**src/rtl/dice_roller.sv**
```systemverilog
`timescale 1ns/1ps
`default_nettype none
// ============================================================================
// dice_roller : two-die roller, LFSR-driven animation with craps-style turn phase
// Revision    : 1.0
// ============================================================================
module dice_roller #(
  parameter int          ROLL_CYCLES = 16,
  parameter logic [15:0] SEED        = 16'hACE1
) (
  input  logic       clk,
  input  logic       rst,
  input  logic       roll,
  input  logic       game_over,
  output logic [3:0] num1,
  output logic [3:0] num2,
  output logic [1:0] turn,
  output logic       busy,
  output logic       roll_done
);

  typedef enum logic [0:0] {
    IDLE = 1'b0,
    ROLL = 1'b1
  } state_t;

  localparam logic [7:0] CNT_INIT = 8'(ROLL_CYCLES - 1);

  state_t      state, state_next;
  logic [7:0]  cnt, cnt_next;
  logic [15:0] lfsr;
  logic        sync1, sync2, sync3;
  logic        roll_req;
  logic [3:0]  num1_next, num2_next;
  logic [1:0]  turn_next;
  logic        done_next;
  logic [2:0]  cand1, cand2;
  logic        cand1_ok, cand2_ok;

  // Taps for x^16 + x^14 + x^13 + x^11 + 1
  always_ff @(posedge clk or negedge rst) begin
    if (!rst) begin
      lfsr  <= SEED;
      sync1 <= 1'b0;
      sync2 <= 1'b0;
      sync3 <= 1'b0;
    end else begin
      lfsr  <= {lfsr[14:0], lfsr[15] ^ lfsr[13] ^ lfsr[12] ^ lfsr[10]};
      sync1 <= roll;
      sync2 <= sync1;
      sync3 <= sync2;
    end
  end

  assign roll_req = sync2 & ~sync3;
  assign cand1    = lfsr[2:0];
  assign cand2    = lfsr[5:3];
  assign cand1_ok = (cand1 != 3'd0) && (cand1 != 3'd7);
  assign cand2_ok = (cand2 != 3'd0) && (cand2 != 3'd7);
  assign busy     = (state == ROLL);

  always_ff @(posedge clk or negedge rst) begin
    if (!rst) begin
      state     <= IDLE;
      cnt       <= 8'd0;
      num1      <= 4'd1;
      num2      <= 4'd1;
      turn      <= 2'b00;
      roll_done <= 1'b0;
    end else begin
      state     <= state_next;
      cnt       <= cnt_next;
      num1      <= num1_next;
      num2      <= num2_next;
      turn      <= turn_next;
      roll_done <= done_next;
    end
  end

  always_comb begin
    state_next = state;
    cnt_next   = cnt;
    num1_next  = num1;
    num2_next  = num2;
    turn_next  = turn;
    done_next  = 1'b0;
    if (game_over) begin
      // Game end overrides everything, including a coincident request or final roll
      state_next = IDLE;
      turn_next  = 2'b00;
    end else begin
      case (state)
        IDLE: begin
          if (roll_req) begin
            state_next = ROLL;
            cnt_next   = CNT_INIT;
          end
        end
        ROLL: begin
          if (cand1_ok) num1_next = {1'b0, cand1};
          if (cand2_ok) num2_next = {1'b0, cand2};
          if (cnt == 8'd0) begin
            state_next = IDLE;
            done_next  = 1'b1;
            turn_next  = (turn == 2'b00) ? 2'b01 : 2'b10;
          end else begin
            cnt_next = cnt - 8'd1;
          end
        end
        default: state_next = IDLE;
      endcase
    end
  end

endmodule
`default_nettype wire

```
**config.mk**
```make
export PLATFORM = ihp-sg13g2
export DESIGN_NAME = dice_roller
export DESIGN_NICKNAME = d
export VERILOG_FILES = /design/src/rtl/dice_roller.sv
export SDC_FILE = /design/constraint.sdc
export NUM_CORES = 1
export LEC_CHECK = 0
export BUFFER_PORTS_ARGS = -buffer_cell sg13g2_buf_1
export CAP_MARGIN = 25
export CORE_UTILIZATION = 56
export CTS_BUF_LIST = sg13g2_buf_8 sg13g2_buf_16
export CTS_CLUSTER_DIAMETER = 150
export DETAILED_ROUTE_END_ITERATION = 7
export GPL_TIMING_DRIVEN = 1
export PLACE_DENSITY = 0.85
export SETUP_SLACK_MARGIN = 0.1
export SYNTH_ARGS = -nofsm -noshare
export SYNTH_HDL_FRONTEND = slang
export SYNTH_SLANG_ARGS = --single-unit
export TNS_END_PERCENT = 10
```
**constraint.sdc**
```tcl
create_clock -name clk -period 1.3 [get_ports clk]
set_clock_uncertainty 0.1 [all_clocks]
set_input_delay 0.26 -clock clk [delete_from_list [all_inputs] [get_ports clk]]
set_output_delay 0.26 -clock clk [all_outputs]
set_load 0.01 [all_outputs]
```
==> results of run 1 <==
## sequential cells by signal (all words and copies together) (netlist names)
signal	count
sync3	1
sync1	1
num2	3
turn	2
lfsr	16
roll_done	1
sync2	1
cnt	8
busy	1
num1	3
## final cells by class
type	instances	area, um2
clock buffer	9	212
inverter	18	99.8
multi-input combinational	79	827
sequential	37	1810
tie	2	14.5
clock inverter	3	16.3
timing repair buffer	23	203
fill	209	1550
## final timing paths
| kind | cells after the start | slack (ns) | to | from |
|---|---|---|---|---|
| worst min-delay path | 1 | 0.08 | sync1 | roll |
| worst max-delay path | 4 | 0.16 | turn[0] | cnt[5] |
| max in group asynchronous | 2 | 0.45 | cnt[7] | rst |
| worst max register to register | 4 | 0.16 | turn[0] | cnt[5] |
| worst min register to register | 0 | 0.10 | lfsr[9] | lfsr[8] |
| min in group asynchronous | 1 | 0.35 | cnt[0] | rst |
## kinds of logic (layout without fill, tap and decap cells)
kind of cell,Yosys count,after routing,share of synthesized area [%]
and+or+nand+nor,48,48,17.2
DFF,37,37,65.6
AOI/OAI and AO/OA,28,28,11.0
buffers and inverters,21,53,4.40
xor gates and xnor gates,3,3,1.57
other,1,2,0.262
## layer usage
layer	vias up	wire length, um
Metal5	-	0
Metal4	0	241
Metal3	45	1680
Metal2	477	2300
Metal1	562	-
## worst max-delay path, stage by stage (launching register included)
cell and delay (ns):
dfrbpq_1 0.20, nor4_2 0.20, nand4_1 0.26, or3_1 0.20, a21oi_2 0.06
## layout by cell type (no fill, tap or decap), types with 2 or more instances in the layout
cell type and count:
or2_1 4, buf_8 11, nand2_1 10, inv_1 20, o21ai_1 9, nor4_2 2
a221oi_1 3, or3_1 2, a21o_1 5, nor3_1 5, nand2b_1 5, nor2_1 4
tielo 2, dfrbpq_1 37, buf_1 19, buf_2 2, and2_1 2, nand3_1 3
xnor2_1 2, nand2_2 2, a21oi_1 4, a22oi_1 6
## power groups by stage
stage | combinational (mW) | sequential, mW | clock, mW
3_5_place_dp | 0.164 | 1.62 | 0
2_1_floorplan | 0.107 | 1.61 | 0
3_3_place_gp | 0.156 | 1.62 | 0
4_1_cts | 0.168 | 1.61 | 0.830
5_1_grt | 0.201 | 1.62 | 0.871
6_report | 0.181 | 1.61 | 0.814
## stage by stage
stage	cells	hold slack, ns	setup slack [ns]	util (%)	area (um2)
floorplan	139	0.0836	0.228	-	2770
global placement	157	0.0861	0.143	62.0	2940
detailed placement	157	0.0856	0.0775	62.0	2940
CTS	169	0.0695	0.115	66.9	3170
global route	171	0.0633	0.0645	67.3	3190
finish	171	0.0753	0.162	67.3	3190
## what timing repair did
action | CTS | global route
gates resized for setup | 0 | 1
setup endpoints to repair | 0 | 7
hold buffers | 0 | 0
setup buffers | 0 | 2
==> impl_results.md, run 1 <==
* Largest voltage drop on the vdd net at 0.00473 V
* Seq cells post-synth at 37
* Top FF cell, synth: dfrbpq_1
* Number of top-level pins at 16
* DP Wirelength at 2940 um
* Row count at 18
* Most congested layer reported by global routing: Metal2
* Effective utilization at floorplan at 58.4%
* Vertical die dimension at roughly 110 um
* Fin crit share at 87.5%
* First-pass GRT wire length at 6750 um
* Unique cell type count in the Yosys netlist at 32
* WP data required at 1.24 ns
* TritonCTS buffer count at 9
* Unrepaired setup endpoints after global routing: true
* Sort of element at the start of the critical path: register
* Sink Count at 37
* Max-fanout violation count at 0
* Result of the run: finished, final reports clean
* DR iter-0 viols at 82
* Proportion of layout cells with a drive suffix above 1 at 13.5%
* TritonCTS clock tree: built
* Number of port buffers at 13
* Leading post-synthesis cells by cell area: dfrbpq_1 (66%), inv_1 (3.3%), o21ai_1 (3.0%), nand2_1 (2.9%), a22oi_1 (2.4%)
* Maximum level of the CTS H-tree at 3
* Number of nets at the end of the flow at 174
* Dominant cell type by area after synthesis: dfrbpq_1
* Vias in the first global route at approximately 1100
* Maximum count of clock buffers along a single path at 2
* Placer Congestion at approximately 0.46
* Setup violators final at 0
* Start-to-end type of the worst setup path: register to register
* Clock transition at the register clock pins on the worst setup and hold paths after CTS at 0.03 ns
* Timing-limited maximum frequency at 879 MHz
* Synthesized instance count at between 100 and 150
* Fraction of post-synthesis cell area in the top cell type by area at 65.6%
* Router iterations before antenna repair at 4
* Number of synthesis warnings at 1
* Overflow left after global routing at 0
* Area overhead of the layout relative to synthesis at 15.2%
* Syn Std Cell Area at 2770 um2
* GR Metal3 Demand/Resource at 7.82%
* Pin count of the biggest net entering global routing at 9
* Critical path arrival at 1.08 ns
* CTS Root Cell: buf_8
* Commonest cells in the netlist: dfrbpq_1 (37), inv_1 (17), nand2_1 (11)
* Mean area per synthesized cell at about 20 um2
* Total net switching power at 0.456 mW
* Sw Share at 17.5%
* Max-cap check violation count at 0
* Global routing usage on Metal2 at 16.5%
* Core region area at around 4700 um2
* Clock latency on the worst-skew pair at approximately 0.17 ns
* Gr usage total at 5.82%
* Routed vias at 1084
* Final routed DRC violation total at 0
* Headroom to the max-slew limit at 90.7%
* Horiz. Die Dim at 105 um
* Internal power of the cells at 2.15 mW
* Highest net fanout along the worst path at 4
* Avg WL per Cell at 24.7 um
* Number of antenna repair diodes at 0
* Shortest clock period the worst path allows after layout at 1.14 ns
* Classification of the worst-slack hold path: primary input to register
* Nature of the critical path endpoint: register
* Floorplan die area at 11100 um2
* Static leakage at 120 nW
* Most common cell in the synthesized netlist: dfrbpq_1
* Pin slew with the least headroom to its limit at around 0.23 ns
* Combinational cell fraction of total power at 7.0%
* Hold violation total from the final report at 0
* Vias per Instance at 6.34
* Final-report max-slew violation count at 0
* Share of synthesized area occupied by flip-flops and latches at between 60% and 70%
* Areal power density over the cells at 818 nW/um2
* Remaining number of nets flagged by the antenna check after routing at 0
* Metal4 demand-to-capacity share in global routing at less than 1%
* Post-Route Setup TNS at 0 ns
* Clk network pwr share at 31.2%
* Routed Wire Length at 4230 um
* Portion of total power attributed to sequential cells at 61.8%
* Number of tap instances at 0
* Antenna violations before repair at 0
* Post-layout power at 2.61 mW
Power figures use the tool's default switching activity.
==> run 2, diff against run 1 <==
--- a/config.mk
+++ b/config.mk
@@ -5,14 +5,15 @@
 export SDC_FILE = /design/constraint.sdc
 export NUM_CORES = 1
 export LEC_CHECK = 0
+export ABC_AREA = 1
 export BUFFER_PORTS_ARGS = -buffer_cell sg13g2_buf_1
 export CAP_MARGIN = 25
-export CORE_UTILIZATION = 56
+export CORE_UTILIZATION = 51
 export CTS_BUF_LIST = sg13g2_buf_8 sg13g2_buf_16
 export CTS_CLUSTER_DIAMETER = 150
 export DETAILED_ROUTE_END_ITERATION = 7
 export GPL_TIMING_DRIVEN = 1
-export PLACE_DENSITY = 0.85
+export PLACE_DENSITY = 0.82
 export SETUP_SLACK_MARGIN = 0.1
 export SYNTH_ARGS = -nofsm -noshare
 export SYNTH_HDL_FRONTEND = slang
==> constraint.sdc (replaced) <==
create_clock -name clk -period 0.91 [get_ports clk]
set_clock_uncertainty 0.1 [all_clocks]
set_input_delay 0.182 -clock clk [delete_from_list [all_inputs] [get_ports clk]]
set_output_delay 0.182 -clock clk [all_outputs]
set_load 0.01 [all_outputs]
==> impl_results.md, run 2 <==
* Result of the run: complete, but fails checks
* Failing checks: setup timing
* Number of top-level pins at 16 (unchanged)
* Max-fanout violation count at 0 (unchanged)
* FF-to-FF End: turn[1]
* Critical register-to-register path startpoint: cnt[1]
* Worst setup slack for register-to-register paths at -0.24 ns (-0.40 ns)
* Syn Std Cell Area at 2680 um2 (-3.0%)
* Metal3 wire length at 1580 um (-6.3%)
* CTS Root Cell: buf_8
* Proportion of layout cells with a drive suffix above 1 at 15.8% (+2.4 points)
* Commonest cells in the netlist: dfrbpq_1 (37), nand2_1 (33), inv_1 (23)
* Cell depth of the worst hold path at 0 (-1)
* Vertical die dimension at 108 um (+2.1%)
* Critical-path top delay cell: dfrbpq_2
* Clock transition at the register clock pins on the worst setup and hold paths after CTS at 0.03 ns (about the same)
* Worst slack after detailed placement at -0.231 ns (-0.308 ns)
* Number of antenna repair diodes at 0 (unchanged)
* Effective utilization at floorplan at 54.7% (-3.7 points)
* Areal power density over the cells at 1190 nW/um2 (+45%)
* Shortest clock period the worst path allows after layout at 1.15 ns (+0.0131 ns)
* Register area at 1820 um2 (+0.20%)
* Setup violators final at 15 (+15)
* Area overhead of the layout relative to synthesis at 22.6%
* Pin count of the biggest net entering global routing at 9 (unchanged)
* Largest register FFs at 16 (unchanged)
* Leading post-synthesis cells by cell area: dfrbpq_1 (68%), nand2_1 (8.9%), inv_1 (4.7%), nand3_1 (3.4%), o21ai_1 (3.0%)
* Share of synthesized area occupied by flip-flops and latches at 67.6% (+2.0 points)
* Routed vias at 1087 (+0.28%)
* Unrepaired setup endpoints after global routing: true
* Final-report max-slew violation count at 0 (unchanged)
* Routed Wire Length at 4220 um (-0.24%)
* Maximum level of the CTS H-tree at 3 (unchanged)
* Vias in the first global route at 1112 (+3.6%)
* TritonCTS clock tree: built
* WP data required at 0.84 ns (-0.40 ns)
* Reg with most FFs: lfsr
* Portion of total power attributed to sequential cells at 60.7% (-1.1 points)
* Clk network pwr share at 29.3% (-1.9 points)
* Maximum count of clock buffers along a single path at 2 (unchanged)
* Seq cells post-synth at 37 (unchanged)
* DR iter-0 viols at 120 (+46%)
* Largest registers in the final layout: lfsr x16, cnt x8
* Nature of the critical path endpoint: register
* Pin slew with the least headroom to its limit at 0.218 ns (-0.0136 ns)
* Highest net fanout along the worst path at 6 (+2)
* Headroom to the max-slew limit at 91.3% (+0.54 points)
* Final routed DRC violation total at 0 (unchanged)
* Sort of element at the start of the critical path: register
* Placer Congestion at 0.492 (+7.8%)
* Area of the multi-input gates at 695 um2 (-16%)
* Critical path's largest stage delay at 0.19 ns (-0.07 ns)
* Post-synthesis share of cell area spent on xor and xnor gates at 2.17% (+0.59 points)
* Start-to-end type of the worst setup path: register to register
* Vias per Instance at 5.55 (-13%)
* Hold violation total from the final report at 0 (unchanged)
* Row count at 18 (unchanged)
* Overflow left after global routing at 0 (unchanged)
* Router iterations before antenna repair at 4 (unchanged)
* Post-layout power at 3.91 mW (+50%)
* Combinational cell fraction of total power at 10.0% (+3.0 points)
* Share of the synthesized area in compound gates (AO/OA/AOI/OAI) at 3.72% (-7.3 points)
* Wire length on Metal4 at 100 um (-59%)
* Max-cap check violation count at 0 (unchanged)
* Fin crit share at 126% (+39 points)
* Number of synthesis warnings at 1 (unchanged)
* Dominant cell type by area after synthesis: dfrbpq_1
* Internal power of the cells at 3.22 mW (+50%)
* Number of tap instances at 0 (unchanged)
* Clock latency on the worst-skew pair at 0.17 ns (about the same)
* Timing-limited maximum frequency at 869 MHz (-1.1%)
* Number of nets at the end of the flow at 199 (+14%)
* Top FF cell, synth: dfrbpq_1
* Post-Route Setup TNS at -2.46 ns (-2.46 ns)
* Mean area per synthesized cell at 19.0 um2 (-5.1%)
* Hold path start: sync1
* Core region area at 4900 um2 (+3.4%)
* Floorplan die area at 11600 um2 (+4.3%)
* Commonest non-fill, non-tap cells in the layout: dfrbpq_1 (35), buf_1 (35), nand2_1 (31), inv_1 (24), buf_8 (11)
* DP Wirelength at 3040 um (+3.3%)
* Static leakage at 122 nW (+1.7%)
* Avg WL per Cell at 21.5 um (-13%)
* Worst path bufs/invs at 1 (+1)
* Worst setup margin at -0.241 ns (-0.403 ns)
* Total net switching power at 0.686 mW (+50%)
* Critical path arrival at 1.09 ns (about the same)
* TritonCTS buffer count at 9 (unchanged)
* Fraction of synthesized area in multiplexers at 0% (unchanged)
* Antenna violations before repair at 0 (unchanged)
* Number of port buffers at 13 (unchanged)
* Largest family of logic cells by synthesized area: simple AND/OR/NAND/NOR gates
* Horiz. Die Dim at 108 um (+2.1%)
* Fraction of post-synthesis cell area in the top cell type by area at 67.6% (+2.0 points)
* Synthesized instance count at 141 (+2.2%)
* Simple logic cell fraction of the synthesized area at 19.6% (+2.4 points)
* Sw Share at 17.6% (+0.076 points)
* Unique cell type count in the Yosys netlist at 19 (-41%)
* Largest voltage drop on the vdd net at 0.00737 V (+56%)
* Final Hold Slack at 0.0930 ns (+0.0177 ns)
* Remaining number of nets flagged by the antenna check after routing at 0 (unchanged)
* Worst Hold Path EP: sync2
* Classification of the worst-slack hold path: register to register
* Worst Reg-to-Reg Cells at 8 (+4)
* First-pass GRT wire length at 7010 um (+3.9%)
* Kind of cell with the highest combined delay on the critical path: simple AND/OR/NAND/NOR gates
* Sink Count at 37 (unchanged)
* WL Metal2 at 2540 um (+10%)
* Gr usage total at 5.90% (+0.076 points)
* Fillers at 231 (+11%)
* Cell chain of the critical path: nor2_2 > nand3_1 > nor3_2 > nand3_1 > buf_2 > nor2_2 > nand2_1 > o21ai_1
* Most common cell in the synthesized netlist: dfrbpq_1
run 2: cell types whose count changed after synthesis, moves of 5 or more:
cell and delta:
nand3_1 +7, a22oi_1 -6, nand2_1 +22, nor3_1 -5, inv_1 +6, nand4_1 +6, nand2b_1 -5, a21o_1 -5
run 2: how the worst max path moves through the flow:
stage           start       to  slack (ns)  cells after the start
6_report       cnt[1]  turn[1]       -0.24                      8
5_1_grt        cnt[1]   cnt[5]       -0.33                      8
4_1_cts        cnt[1]   cnt[5]       -0.22                      7
3_5_place_dp   cnt[1]   cnt[1]       -0.23                      8
3_3_place_gp   cnt[1]   cnt[2]       -0.15                      8
2_1_floorplan  cnt[0]   cnt[5]       -0.19                      9
run 2: per-stage QoR:
step / cell area, um2 / utilization (%) / std cells
after floorplan: 2690 / - / 142
after global placement: 2970 / 60.7 / 182
after detailed placement: 2970 / 60.7 / 182
after CTS: 3230 / 66.0 / 195
after global routing: 3290 / 67.1 / 196
final: 3290 / 67.1 / 196
run 2: worst register-to-register path: stages, from the launching register on:
cell and delay, ns:
dfrbpq_2 0.19, nor2_2 0.08, nand3_1 0.11, nor3_2 0.10, nand3_1 0.13, buf_2 0.14
nor2_2 0.08, nand2_1 0.06, o21ai_1 0.05
run 2: power groups by stage:
stage	combinational, mW	clock [mW]	sequential [mW]
2_1_floorplan	0.168	0	2.39
3_3_place_gp	0.341	0	2.37
3_5_place_dp	0.357	0	2.38
4_1_cts	0.367	1.16	2.37
5_1_grt	0.443	1.22	2.38
6_report	0.389	1.14	2.37
run 2: repair_timing:
action	in CTS	in global routing
hold buffers	1	0
setup buffers	0	1
pin swaps	2	2
resized for setup	7	7
hold endpoints to repair	1	0
endpoints found under the setup margin	19	19
run 2: kinds of logic (layout without fill, tap and decap cells):
family / Yosys count / count (layout)
buf+inv: 27 / 81
xor+xnor: 4 / 4
flops: 37 / 37
other cells: 1 / 2
compound gates: 11 / 11
simple gates: 61 / 61
run 2: final cells by class:
cell class	instances	share of cell area, %
clock buffer	9	6.46
inverter	23	4.03
timing repair buffer	46	12.2
clock inverter	3	0.497
multi-input combinational	76	21.1
tie	2	0.442
sequential	37	55.2
run 2: routing by layer:
metal,part of all wire [%],track usage [%],vias to the layer above
Metal3,37,7.79,14
Metal4,2.4,0,0
Metal1,-,-,582
Metal2,60,17.0,491
Metal5,0,0,-
==> run 3, diff against run 2 <==
--- a/config.mk
+++ b/config.mk
@@ -14,7 +14,6 @@
 export DETAILED_ROUTE_END_ITERATION = 7
 export GPL_TIMING_DRIVEN = 1
 export PLACE_DENSITY = 0.82
-export SETUP_SLACK_MARGIN = 0.1
 export SYNTH_ARGS = -nofsm -noshare
 export SYNTH_HDL_FRONTEND = slang
 export SYNTH_SLANG_ARGS = --single-unit
==> impl_results.md, run 3 (synthesis gave the netlist of run 2 again) <==
* Result of the run: complete, but fails checks
* Failing checks: setup timing
* Headroom to the max-slew limit at 91.3% (unchanged)
* Most frequent standard cell in the layout excluding fill and tap cells: buf_1
* Timing-limited maximum frequency at 869 MHz (unchanged)
* Number of port buffers at 13 (unchanged)
* Highest net fanout along the worst path at 6 (unchanged)
* Vias in the first global route at 1113 (+0.090%)
* Start-to-end type of the worst setup path: register to register
* Wire length on Metal4 at 100 um (unchanged)
* Worst setup margin at -0.241 ns (+0.00000100 ns)
* Remaining number of nets flagged by the antenna check after routing at 0 (unchanged)
* Worst slack after detailed placement at -0.231 ns (unchanged)
* TritonCTS buffer count at 9 (unchanged)
* Number of nets at the end of the flow at 199 (unchanged)
* Final Hold Slack at 0.0930 ns (unchanged)
* Most congested layer reported by global routing: Metal2
* Pin count of the biggest net entering global routing at 9 (unchanged)
* Final cell count without fillers at 196 (unchanged)
* Design Area, Final at 3290 um2 (about the same)
* Internal power of the cells at 3.22 mW (about the same)
* Effective utilization at floorplan at 54.7% (unchanged)
* Reg with most FFs: lfsr
* Vertical die dimension at 108 um (unchanged)
* Max-fanout violation count at 0 (unchanged)
* Area overhead of the layout relative to synthesis at 22.5% (about the same)
* DP Wirelength at 3040 um (unchanged)
* Inst Count DP at 182 (unchanged)
* Portion of total power attributed to sequential cells at 60.8% (about the same)
* Core region area at 4900 um2 (unchanged)
* Metal3 wire length at 1580 um (-0.13%)
* Placer Congestion at 0.492 (unchanged)
* Static leakage at 122 nW (about the same)
* Largest voltage drop on the vdd net at 0.00737 V (about the same)
* Number of antenna repair diodes at 0 (unchanged)
* Maximum count of clock buffers along a single path at 2 (unchanged)
* TritonCTS clock tree: built
* Overflow left after global routing at 0 (unchanged)
* Proportion of layout cells with a drive suffix above 1 at 15.3% (-0.51 points)
* Gr usage total at 5.89% (-0.0092 points)
* Areal power density over the cells at 1190 nW/um2 (about the same)
* DR iter-0 viols at 139 (+16%)
* Antenna violations before repair at 0 (unchanged)
* Number of top-level pins at 16 (unchanged)
* First-pass GRT wire length at 7010 um (about the same)
* Unrepaired setup endpoints after global routing: true
* Hold violation total from the final report at 0 (unchanged)
* Final-report max-slew violation count at 0 (unchanged)
* Max-cap check violation count at 0 (unchanged)
* Vias per Instance at 5.55 (unchanged)
* Maximum level of the CTS H-tree at 3 (unchanged)
* Metal4 demand-to-capacity share in global routing at 0% (unchanged)
* Clock latency on the worst-skew pair at 0.17 ns (about the same)
* Final routed DRC violation total at 0 (unchanged)
* Router iterations before antenna repair at 4 (unchanged)
* Commonest non-fill, non-tap cells in the layout: buf_1 (36), dfrbpq_1 (35), nand2_1 (31), inv_1 (24), buf_8 (11)
* Shortest clock period the worst path allows after layout at 1.15 ns (-0.00000100 ns)
* GR Metal3 Demand/Resource at 7.75% (-0.032 points)
* Fin crit share at 126% (about the same)
* Clk network pwr share at 29.3% (about the same)
* Sink Count at 37 (unchanged)
* Cell area reported after detailed placement at 2970 um2 (unchanged)
* Largest registers in the final layout: lfsr x16, cnt x8
* Critical path arrival at 1.09 ns (about the same)
* Classification of the worst-slack hold path: register to register
* WL Metal2 at 2540 um (-0.12%)
* Clock transition at the register clock pins on the worst setup and hold paths after CTS at 0.03 ns (about the same)
* Floorplan die area at 11600 um2 (unchanged)
* Largest register FFs at 16 (unchanged)
* Routed vias at 1087 (unchanged)
* Sw Share at 17.6% (about the same)
* Routed Wire Length at 4210 um (-0.12%)
* Horiz. Die Dim at 108 um (unchanged)
* Row count at 18 (unchanged)
* Total net switching power at 0.686 mW (about the same)
* Pin slew with the least headroom to its limit at 0.218 ns (unchanged)
* Sort of element at the start of the critical path: register
* WP data required at 0.84 ns (about the same)
* Avg WL per Cell at 21.5 um (-0.12%)
* Global routing usage on Metal2 at 17.0% (unchanged)
* Number of tap instances at 0 (unchanged)
* Setup violators final at 15 (unchanged)
* Nature of the critical path endpoint: register
* Combinational cell fraction of total power at 9.9% (about the same)
* CTS Root Cell: buf_8
run 3: stage by stage:
step	util (%)	total power [mW]	setup TNS, ns
after CTS	66.0	3.90	-2.43
final	67.1	3.91	-2.46
after global routing	67.1	4.05	-3.89
after detailed placement	60.7	2.74	-2.83
after floorplan	-	2.56	-2.03
after global placement	60.7	2.71	-1.64
run 3: worst max-delay path, cell delays in order, from the launching register on:
cell and delay, ns:
dfrbpq_2 0.19, nor2_2 0.08, nand3_1 0.11, nor3_2 0.10, nand3_1 0.13, buf_2 0.14
nor2_2 0.08, nand2_1 0.06, o21ai_1 0.05
run 3: power groups by stage:
stage / Clock [mW] / Combinational [mW] / Sequential (mW)
3_5_place_dp: 0 / 0.357 / 2.38
2_1_floorplan: 0 / 0.168 / 2.39
6_report: 1.14 / 0.388 / 2.37
4_1_cts: 1.16 / 0.366 / 2.37
3_3_place_gp: 0 / 0.341 / 2.37
5_1_grt: 1.22 / 0.443 / 2.38
run 3: cell type report:
cell class,count,area (um2)
Tie cell,2,14.5
Sequential cell,37,1820
Timing Repair Buffer,46,399
Clock inverter,3,16.3
Clock buffer,9,212
Multi-Input combinational cell,76,695
Fill cell,232,1610
Inverter,23,132
run 3: final timing paths:
kind	slack [ns]	cells past startpoint	from	to
setup / recovery	-0.24	8	cnt[1]	turn[1]
hold / removal	0.09	0	sync1	sync2
setup reg to reg	-0.24	8	cnt[1]	turn[1]
hold reg to reg	0.09	0	sync1	sync2
max in group asynchronous	0.27	2	rst	roll_done
min in group asynchronous	0.29	2	rst	lfsr[3]
run 3: timing repair:
| action | 4_1_cts | 5_1_grt |
|---|---|---|
| endpoints found under the setup margin | 19 | 19 |
| pin swaps | 2 | 2 |
| setup buffers | 0 | 1 |
| endpoints found under the hold margin | 1 | 0 |
| hold buffers | 1 | 0 |
| resized for setup | 6 | 7 |
run 3: routing by layer:
metal | up-vias | share of wire (%)
Metal5 | - | 0
Metal4 | 0 | 2.4
Metal2 | 491 | 60
Metal1 | 582 | -
Metal3 | 14 | 37
